### config.mk
export PLATFORM = asap7
export DESIGN_NAME = prog_loader
export DESIGN_NICKNAME = d
export VERILOG_FILES = /design/src/rtl/prog_loader_pkg.sv /design/src/rtl/prog_loader_byte_assembler.sv /design/src/rtl/prog_loader.sv
export SDC_FILE = /design/constraint.sdc
export NUM_CORES = 1
export LEC_CHECK = 0
export BUFFER_PORTS_ARGS = -buffer_cell BUFx4_ASAP7_75t_R
export CORE_MARGIN = 1
export CORE_UTILIZATION = 60
export CORNER = BC
export DETAILED_ROUTE_END_ITERATION = 8
export PLACE_DENSITY = 0.82
export SLEW_MARGIN = 20
export SYNTH_ARGS = -nofsm -noshare
export SYNTH_HDL_FRONTEND = slang
export SYNTH_SLANG_ARGS = --single-unit
### constraint.sdc
# times in ps, capacitances in fF
create_clock -name clk -period 620 [get_ports clk]
set_input_delay 31 -clock clk [delete_from_list [all_inputs] [get_ports clk]]
set_output_delay 31 -clock clk [all_outputs]
set_load 2 [all_outputs]
### src/rtl/prog_loader_pkg.sv
// prog_loader_pkg -- shared definitions for the serial program loader.
//   ADDR_W_DEF / DATA_W_DEF / SYNC_BYTE_DEF : default parameter values
//   state_e   : loader FSM state encoding
//   is_busy() : true while a frame is being received
package prog_loader_pkg;

  localparam int unsigned ADDR_W_DEF    = 11;
  localparam int unsigned DATA_W_DEF    = 32;
  localparam logic [7:0]  SYNC_BYTE_DEF = 8'hA5;

  typedef enum logic [3:0] {
    ST_IDLE    = 4'd0,
    ST_ADDR_HI = 4'd1,
    ST_ADDR_LO = 4'd2,
    ST_CNT_HI  = 4'd3,
    ST_CNT_LO  = 4'd4,
    ST_DATA    = 4'd5,
    ST_CHECK   = 4'd6,
    ST_RUN     = 4'd7,
    ST_ERROR   = 4'd8
  } state_e;

  function automatic logic is_busy(input state_e s);
    return s inside {ST_ADDR_HI, ST_ADDR_LO, ST_CNT_HI, ST_CNT_LO, ST_DATA, ST_CHECK};
  endfunction

endpackage

### src/rtl/prog_loader_byte_assembler.sv
// byte_assembler -- packs DATA_W/8 bytes (MSB first) into one word.
//   clk, reset  : clock, synchronous active-high reset (discards a partial word)
//   byte_valid  : byte_in is consumed this cycle
//   byte_in     : incoming byte
//   word        : last completed word (held until the next one completes)
//   word_valid  : one-cycle pulse, the cycle after the final byte of a word
module byte_assembler
  import prog_loader_pkg::*;
#(
  parameter int unsigned DATA_W = DATA_W_DEF
) (
  input  logic              clk,
  input  logic              reset,
  input  logic              byte_valid,
  input  logic [7:0]        byte_in,
  output logic [DATA_W-1:0] word,
  output logic              word_valid
);

  localparam int unsigned BYTES = DATA_W / 8;
  localparam int unsigned CNT_W = (BYTES > 1) ? $clog2(BYTES) : 1;

  logic [DATA_W-1:0] sr_q, sr_d;
  logic [DATA_W-1:0] word_q, word_d;
  logic              word_valid_q, word_valid_d;
  logic [CNT_W-1:0]  cnt_q, cnt_d;
  logic [DATA_W-1:0] shifted;
  logic              last_byte;

  always_comb begin
    // Truncating cast keeps this valid for DATA_W == 8 as well.
    shifted      = DATA_W'({sr_q, byte_in});
    last_byte    = (cnt_q == CNT_W'(BYTES - 1));
    sr_d         = sr_q;
    word_d       = word_q;
    word_valid_d = 1'b0;
    cnt_d        = cnt_q;
    if (byte_valid) begin
      sr_d = shifted;
      if (last_byte) begin
        word_d       = shifted;
        word_valid_d = 1'b1;
        cnt_d        = '0;
      end else begin
        cnt_d = cnt_q + 1'b1;
      end
    end
  end

  always_ff @(posedge clk) begin
    if (reset) begin
      sr_q         <= '0;
      word_q       <= '0;
      word_valid_q <= 1'b0;
      cnt_q        <= '0;
    end else begin
      sr_q         <= sr_d;
      word_q       <= word_d;
      word_valid_q <= word_valid_d;
      cnt_q        <= cnt_d;
    end
  end

  assign word       = word_q;
  assign word_valid = word_valid_q;

endmodule

### src/rtl/prog_loader.sv
// prog_loader -- receives a framed byte stream and writes it into instruction
// memory, then releases the CPU.
// Frame: SYNC, ADDR_HI, ADDR_LO, CNT_HI, CNT_LO, CNT words (MSB first) [, CHK]
//   clk, reset     : clock, synchronous active-high reset
//   rx_data/valid  : incoming byte stream; rx_ready is high outside reset
//   w_instruction  : word to write, w_adrs : write address
//   w_enable       : one-cycle write strobe
//   cpu_en         : CPU run enable (only in RUN)
//   busy           : frame in progress, error : last frame rejected
// Build option: define PROG_LOADER_CHKSUM_EN to require the trailing XOR
// checksum byte; otherwise the frame ends at its last data word and error is 0.
module prog_loader
  import prog_loader_pkg::*;
#(
  parameter int unsigned ADDR_W    = ADDR_W_DEF,
  parameter int unsigned DATA_W    = DATA_W_DEF,
  parameter logic [7:0]  SYNC_BYTE = SYNC_BYTE_DEF
) (
  input  logic              clk,
  input  logic              reset,
  input  logic [7:0]        rx_data,
  input  logic              rx_valid,
  output logic              rx_ready,
  output logic [DATA_W-1:0] w_instruction,
  output logic              w_enable,
  output logic [ADDR_W-1:0] w_adrs,
  output logic              cpu_en,
  output logic              busy,
  output logic              error
);

`ifdef PROG_LOADER_CHKSUM_EN
  localparam state_e END_ST = ST_CHECK;
`else
  localparam state_e END_ST = ST_RUN;
`endif

  state_e            state_q, state_d, st_eff;
  logic [7:0]        addr_hi_q, addr_hi_d;
  logic [7:0]        cnt_hi_q, cnt_hi_d;
  logic [15:0]       words_left_q, words_left_d;
  logic [15:0]       cnt_full;
  logic [ADDR_W-1:0] addr_q, addr_d;
`ifdef PROG_LOADER_CHKSUM_EN
  logic [7:0]        chk_q, chk_d;
`endif
  logic              accept;
  logic              final_wr;
  logic              asm_valid;
  logic              word_valid;

  assign rx_ready = ~reset;
  assign accept   = rx_valid & rx_ready;

  byte_assembler #(
    .DATA_W(DATA_W)
  ) u_byte_assembler (
    .clk       (clk),
    .reset     (reset),
    .byte_valid(asm_valid),
    .byte_in   (rx_data),
    .word      (w_instruction),
    .word_valid(word_valid)
  );

  always_comb begin
    // The final word's write cycle still belongs to DATA, but a byte arriving
    // in that same cycle is already the next field (CHK, or a new SYNC), so
    // it is decoded as if the FSM had already moved on.
    final_wr     = (state_q == ST_DATA) && word_valid && (words_left_q == 16'd1);
    st_eff       = final_wr ? END_ST : state_q;
    state_d      = st_eff;
    addr_hi_d    = addr_hi_q;
    cnt_hi_d     = cnt_hi_q;
    words_left_d = words_left_q;
    addr_d       = addr_q;
    asm_valid    = 1'b0;
    cnt_full     = {cnt_hi_q, rx_data};
`ifdef PROG_LOADER_CHKSUM_EN
    chk_d        = chk_q;
`endif

    if (word_valid) begin
      addr_d       = addr_q + 1'b1;
      words_left_d = words_left_q - 16'd1;
    end

    if (accept) begin
      case (st_eff)
        ST_IDLE, ST_RUN, ST_ERROR: begin
          if (rx_data == SYNC_BYTE) begin
            state_d = ST_ADDR_HI;
`ifdef PROG_LOADER_CHKSUM_EN
            chk_d   = '0;
`endif
          end
        end
        ST_ADDR_HI: begin
          addr_hi_d = rx_data;
          state_d   = ST_ADDR_LO;
        end
        ST_ADDR_LO: begin
          addr_d  = ADDR_W'({addr_hi_q, rx_data});
          state_d = ST_CNT_HI;
        end
        ST_CNT_HI: begin
          cnt_hi_d = rx_data;
          state_d  = ST_CNT_LO;
        end
        ST_CNT_LO: begin
          words_left_d = cnt_full;
          state_d      = (cnt_full == 16'd0) ? END_ST : ST_DATA;
        end
        ST_DATA: begin
          asm_valid = 1'b1;
        end
`ifdef PROG_LOADER_CHKSUM_EN
        ST_CHECK: begin
          state_d = (rx_data == chk_q) ? ST_RUN : ST_ERROR;
        end
`endif
        default: ;
      endcase

`ifdef PROG_LOADER_CHKSUM_EN
      if (st_eff inside {ST_ADDR_HI, ST_ADDR_LO, ST_CNT_HI, ST_CNT_LO, ST_DATA})
        chk_d = chk_q ^ rx_data;
`endif
    end
  end

  always_ff @(posedge clk) begin
    if (reset) begin
      state_q      <= ST_IDLE;
      addr_hi_q    <= '0;
      cnt_hi_q     <= '0;
      words_left_q <= '0;
      addr_q       <= '0;
`ifdef PROG_LOADER_CHKSUM_EN
      chk_q        <= '0;
`endif
    end else begin
      state_q      <= state_d;
      addr_hi_q    <= addr_hi_d;
      cnt_hi_q     <= cnt_hi_d;
      words_left_q <= words_left_d;
      addr_q       <= addr_d;
`ifdef PROG_LOADER_CHKSUM_EN
      chk_q        <= chk_d;
`endif
    end
  end

  assign w_enable = word_valid;
  assign w_adrs   = addr_q;
  assign cpu_en   = (state_q == ST_RUN);
  assign busy     = is_busy(state_q);
`ifdef PROG_LOADER_CHKSUM_EN
  assign error    = (state_q == ST_ERROR);
`else
  assign error    = 1'b0;
`endif

endmodule

==> key figures, run 1 <==
Status
  • Status: finished, final reports clean

Worst setup path
  • CP Capture Type: flip-flop
  • CP Depth: 5
  • Buf/Inv on CP: 1
  • Worst path cell trace: INVx4, OR4x2, NOR3x2, OR4x1, AOI221x1
  • Worst Reg2Reg Path Length in Cells: 5
  • Data required time at the worst endpoint: ~660 ps
  • Critical path class: flip-flop to flip-flop
  • Critical path's largest stage delay: between 100 and 150 ps
  • CP max-delay cell: OR4x1
  • Worst setup SP type: flip-flop
  • Critical path arrival: 370 ps
  • Family with the most delay on the worst path: simple AND/OR/NAND/NOR gates
  • Crit path max fanout: 33

Logic synthesis
  • Syn avg cell area: 0.1371 sq um
  • Synth top area share: 39.00%
  • Gate Count Post-Synth: between 500 and 600
  • Distinct cells, synth: 39
  • Seq/Total Area, Yosys: 39.00%
  • Synth top area cells: DFFHQNx1 (39%), AOI221x1 (8.6%), AND2x2 (5.6%)
  • #FFs+latches synth: 101
  • Mapped cell area: 75.52 sq um
  • Largest area contributor in the netlist: DFFHQNx1
  • Synth Net Count: between 500 and 600
  • Yosys warning count: 1

Clocking
  • Num CTS Buffers: 9
  • Worst-skew pair later-pin latency: about 49 ps
  • Post-CTS resize count: 0
  • CTS Sinks: between 100 and 150
  • Max clock buf depth: 2
  • CTS Hold Bufs: 0
  • Clock transition at the registers of the reported paths: roughly 22 ps
  • Root buffer cell: BUFx4
  • H-tree levels: 3
  • CTS tree: built
  • Postcts setup bufs: 0

Cells and area
  • Final Util: roughly two thirds
  • Area delta synth->final: 7.916%
  • Most common cell after layout, fill and taps aside: DFFHQNx1
  • Most frequent cells in the layout: DFFHQNx1 (101), INVx1 (78), BUFx4 (66)
  • # diodes: 0
  • Layout cell share with drive strength beyond 1: 32.64%
  • Final nets: 582

Drt
  • Via count: between 4000 and 5000
  • DRT antenna net count: 0
  • WL per Instance: between 1.5 and 2 microns
  • Number of vias per cell: roughly 7.4
  • Routed wire length: roughly 1300 microns
  • # DRC: 0
  • DR pass1 iterations: 4
  • Initial DRC Count: ~120

Timing
  • RSZ-0062 raised after global routing: false
  • Rel. slew slack: between 10% and 20%
  • Crit path time final: roughly 330 ps
  • Worst slew pin tran: between 200 and 300 ps
  • Fin. max-slew vios: 0
  • FMAX: 3036 MHz
  • Setup TNS: 0 ps
  • Clock skew: roughly 3.1 ps
  • Setup violations, final: 0
  • Final period util: 53.13%
  • Final hold violations: 0

Die
  • Die H: 13.22 microns
  • Chip width: about 13 microns
  • Initial Utilization: between 60% and 70%
  • IO Pins: slightly below 60
  • Die area: about 170 sq um
  • Core Area: between 100 and 150 sq um
  • Row count: a little over 40

Pwr
  • Pwr dens: approximately 5700 nW/um^2
  • Leak pwr: just over 50 nW
  • Worst vdd ir: 3.780 mV

GRT
  • GRT Util Overall: 9.100%
  • Total grt overflow: 0
  • Vias in the first global route: roughly 4500
  • Global-route wire length before repair: around 2100 microns
  • Pin count of the biggest net entering global routing: ~70

Min path
  • Hold-critical path depth: 2
  • Hold crit path type: input pin to flip-flop

Flow run
  • Max-cap violations: 0

Placement
  • # port buffers: 57
  • RePlAce Congestion: ~0.53
  • Dpl hpwl: ~880 microns
[cell type report]
cell class | instances | area, sq um
Fill cell | 609 | 42.24
Multi-Input combinational cell | 319 | 37.49
Sequential cell | 101 | 29.45
Timing Repair Buffer | 58 | 5.905
Inverter | 81 | 3.616
Clock buffer | 15 | 2.493
Tap cell | 82 | 2.391
Clock inverter | 1 | 0.1166
Tie cell | 1 | 0.04374
[metrics by stage]
step | hold WS [ps] | setup slack, ps | total power [mW] | cell area (sq um) | instances
6_report | 5.948 | 290.6 | 0.4633 | 81.50 | 658
5_1_grt | 4.325 | 281.4 | 0.4722 | 81.50 | 658
4_1_cts | 4.997 | 291.3 | 0.4640 | 81.50 | 658
3_5_place_dp | 42.19 | 255.6 | 0.2800 | 78.89 | 642
3_3_place_gp | 42.27 | 267.1 | 0.2798 | 78.89 | 642
2_1_floorplan | 34.58 | 415.3 | 0.2755 | 75.52 | 551
[final timing paths]
path,end,start,slack (ps)
setup / recovery,u_byte_assembler.word[15]$_SDFFE_PP0P_,state_q[1]$_SDFF_PP0_,291
hold / removal,cnt_hi_q[1]$_SDFFE_PP0P_,rx_data[1],6
setup reg to reg,u_byte_assembler.word[15]$_SDFFE_PP0P_,state_q[1]$_SDFF_PP0_,291
hold reg to reg,u_byte_assembler.sr_q[22]$_SDFFE_PP0P_,u_byte_assembler.sr_q[14]$_SDFFE_PP0P_,42
[cell families after synthesis]
group	Yosys count	share of synthesized area [%]
AOI/OAI and AO/OA	130	23.46
buffers and inverters	130	11.31
and+or+nand+nor	174	22.97
DFF	101	39.00
xor gates and xnor gates	15	3.205
other	1	0.05792
[where the power goes]
part	internal (mW)	switching, mW
registers	0.245	0.00190
logic	0.00878	0.0139
clock network	0.109	0.0849
total	0.363	0.101
[sequential cells by signal, summed over array words and instances (netlist names)]
| register | cells |
|---|---|
| u_byte_assembler.word_valid | 1 |
| words_left_q | 16 |
| state_q | 4 |
| addr_hi_q | 3 |
| w_adrs | 11 |
| u_byte_assembler.word | 32 |
| u_byte_assembler.cnt_q | 2 |
| cnt_hi_q | 8 |
| u_byte_assembler.sr_q | 24 |
[layer usage]
metal / vias up / wire, microns / GRT usage (%)
M1: 1923 / - / -
M2: 2641 / 510 / 22.07
M3: 282 / 625 / 17.69
M4: 46 / 115 / 1.853
M5: 0 / 40 / 3.022
M6: 0 / 0 / 0
M7: - / 0 / 0
[synth_stat cells]
library cell / instances
NOR3x2: 2
AND3x1: 13
NOR2x2: 1
OA211x2: 19
AND5x1: 8
OA21x2: 18
BUFx4f: 1
NAND3x1: 1
NOR3x1: 14
BUFx12f: 3
OR4x1: 5
INVx4: 1
XOR2x2: 2
AO21x1: 25
INVx2: 2
XNOR2x2: 12
OR4x2: 1
OAI21x1: 3
NOR2x1: 21
AOI221x1: 32
INVx1: 78
BUFx2: 34
AO221x1: 2
BUFx6f: 10
DFFHQNx1: 101
BUFx3: 1
AOI21x1: 14
OR2x2: 7
AND2x2: 48
AO32x1: 4
NAND2x1: 11
XNOR2x1: 1
AO31x2: 1
AOI211x1: 9
OR3x1: 30
AO22x1: 3
TIELOx1: 1
AND4x1: 8
OR5x1: 4
No activity file was read; power rests on OpenSTA's default activity.
==> run 2: changes to the inputs <==
--- a/config.mk
+++ b/config.mk
@@ -5,6 +5,7 @@
 export SDC_FILE = /design/constraint.sdc
 export NUM_CORES = 1
 export LEC_CHECK = 0
+export ABC_AREA = 1
 export BUFFER_PORTS_ARGS = -buffer_cell BUFx4_ASAP7_75t_R
 export CORE_MARGIN = 1
 export CORE_UTILIZATION = 60
==> constraint.sdc (replaced) <==
# times in ps, capacitances in fF
create_clock -name clk -period 310 [get_ports clk]
set_input_delay 15.5 -clock clk [delete_from_list [all_inputs] [get_ports clk]]
set_output_delay 15.5 -clock clk [all_outputs]
set_load 2 [all_outputs]
==> key figures, run 2 <==
Worst setup path
  • Critical path's largest stage delay: approximately 66 ps
  • Data required time at the worst endpoint: around 350 ps
  • Critical path arrival: 284 ps
  • Worst setup SP type: flip-flop
  • Crit path max fanout: 63
  • Critical path class: flip-flop to flip-flop
  • CP Capture Type: flip-flop
  • Worst path cell trace: INVx8, AND3x1, NAND3x1, OAI21x1, BUFx6f, XNOR2x2, NOR2x1
  • CP max-delay cell: DFFHQNx1

GRT
  • GRT Util Overall: under 10%
  • GR Util M3: 18.77%
  • Pin count of the biggest net entering global routing: slightly above 80
  • Total grt overflow: 0
  • Gr busiest metal: M2
  • GR Layer Usage M4: 2.103%
  • Global-route wire length before repair: approximately 2400 microns
  • Vias in the first global route: roughly 5000
  • GR Util M2: approximately a quarter

Drt
  • WL per Instance: just under 2 microns
  • DR pass1 iterations: 3
  • Via count: approximately 5200
  • # DRC: 0
  • DRT antenna net count: 0
  • Number of vias per cell: 6.991
  • Routed wire length: ~1500 microns
  • Initial DRC Count: 121

Die
  • Initial Utilization: approximately three fifths
  • Chip width: between 10 and 15 microns
  • Core Area: ~140 sq um
  • IO Pins: slightly below 60
  • Die H: between 10 and 15 microns
  • Row count: 43
  • Die area: between 150 and 200 sq um

Logic synthesis
  • Synth Net Count: approximately 620
  • Gate Count Post-Synth: 613
  • Seq/Total Area, Yosys: between 30% and 40%
  • Yosys warning count: 1
  • Ys async rst share: 0%
  • Synth top area cells: DFFHQNx1 (35%), AOI21x1 (7.8%), NOR2x1 (5.6%)
  • Mapped cell area: about 84 sq um
  • #FFs+latches synth: 101
  • Synth Flop Type: DFFHQNx1
  • Largest area contributor in the netlist: DFFHQNx1
  • Commonest cells post-synth: DFFHQNx1 (101), INVx1 (97), AOI21x1 (56)
  • Syn avg cell area: approximately 0.14 sq um
  • Synth top area share: roughly a third
  • Distinct cells, synth: 37
  • Most frequent cell after synthesis: DFFHQNx1

Clocking
  • Max clock buf depth: 2
  • Post-CTS resize count: 0
  • Clock transition at the registers of the reported paths: 23 ps
  • Postcts setup bufs: 0
  • CTS Sinks: between 100 and 150
  • H-tree levels: 3
  • Root buffer cell: BUFx4
  • Num CTS Buffers: 9
  • Worst-skew pair later-pin latency: 50 ps
  • CTS tree: built

Timing
  • RSZ-0062 raised after global routing: false
  • Final hold violations: 0
  • Final period util: around four fifths
  • FMAX: around 4000 MHz
  • Clock skew: around 3.1 ps
  • Setup TNS: 0 ps
  • Worst hold slack: approximately 1.4 ps
  • Fin worst setup slack: approximately 64 ps
  • Crit path time final: 246.0 ps
  • Rel. slew slack: a little under a third
  • Setup violations, final: 0
  • Worst slew pin tran: 223.5 ps
  • Fin. max-slew vios: 0

Cells and area
  • # diodes: 0
  • Final nets: between 600 and 700
  • Area delta synth->final: 9.667%
  • Layout cell share with drive strength beyond 1: between 20 and 30%
  • Max reg flops: 32
  • Layout Cells excl Fill: 750
  • Most frequent cells in the layout: DFFHQNx1 (101), INVx1 (97), BUFx4 (66)
  • Most common cell after layout, fill and taps aside: DFFHQNx1

Placement
  • # port buffers: 57
  • Dpl hpwl: 1059 microns
  • Place WS: between 60 and 70 ps
  • RePlAce Congestion: around 0.56
  • Inst Count DP: between 700 and 800

Pwr
  • Pwr dens: between 10000 and 15000 nW/um^2
  • Worst vdd ir: 4.375 mV
  • Overall power: between 0.9 and 1 mW
  • Leak pwr: approximately 57 nW

Flow run
  • Max-cap violations: 0

Status
  • Status: finished, final reports clean

Min path
  • Hold crit path type: input pin to flip-flop
run 2: cell count changes in the layout (fill, tap and decap cells not counted), sizes merged, moves of 31 or more:
| cell | delta |
|---|---|
| AOI21 | +42 |
| AOI221 | -31 |
| NOR2 | +35 |
| NAND3 | +36 |
| AND2 | -39 |
| OAI21 | +37 |
run 2: per-layer routing:
layer	routed length, microns	share of wire (%)
M6	0	0
M3	716	49
M7	0	0
M2	593	41
M5	29	2.0
M4	111	7.6
run 2: cell families after synthesis:
group	Yosys count	share of synthesized area, %
other	1	0.05216
AND/OR/NAND/NOR	162	23.37
flip-flops	101	35.12
AO/OA/AOI/OAI	187	26.40
XOR/XNOR	17	3.269
buffers and inverters	145	11.79
run 2: critical path, delay by kind of cell, from the launching register on:
family          cells  cell delay, ps
flops               1              66
buf+inv             2              48
simple gates        3              42
xor+xnor            1              36
compound gates      1              15
run 2: through the flow:
step	cell area (sq um)	utilization, %
2_1_floorplan	83.85	-
3_3_place_gp	88.21	64.54
3_5_place_dp	88.21	64.54
4_1_cts	91.96	67.28
5_1_grt	91.96	67.28
6_report	91.96	67.28
run 2: repair_timing:
item | CTS | global route
setup endpoints to repair | 0 | 0
hold buffers | 9 | 0
hold endpoints to repair | 27 | 0
run 2: layout make-up:
| cell class | instances | area (sq um) |
|---|---|---|
| multi-input combinational | 366 | 44.53 |
| timing repair buffer | 76 | 7.582 |
| inverter | 104 | 4.753 |
| clock inverter | 2 | 0.6707 |
| sequential | 101 | 29.45 |
| tie | 1 | 0.04374 |
| fill | 684 | 44.72 |
| tap | 86 | 2.508 |
| clock buffer | 14 | 2.420 |
run 2: worst paths after layout:
kind	start	end	slack, ps	depth (start not counted)
setup / recovery	u_byte_assembler.word_valid$_SDFF_PP0_	u_byte_assembler.cnt_q[0]$_SDFFE_PP0P_	64	7
hold reg to reg	addr_hi_q[0]$_SDFFE_PP0P_	addr_hi_q[0]$_SDFFE_PP0P_	37	1
setup reg to reg	u_byte_assembler.word_valid$_SDFF_PP0_	u_byte_assembler.cnt_q[0]$_SDFFE_PP0P_	64	7
hold / removal	rx_data[0]	w_adrs[0]$_SDFF_PP0_	1	3
run 2: report_power, final:
| group | internal (mW) | leakage, nW | switching (mW) | total (mW) |
|---|---|---|---|---|
| sequential | 0.495 | 16.7 | 0.00585 | 0.501 |
| combinational | 0.0386 | 38.3 | 0.0534 | 0.0920 |
| clock | 0.217 | 2.39 | 0.180 | 0.397 |
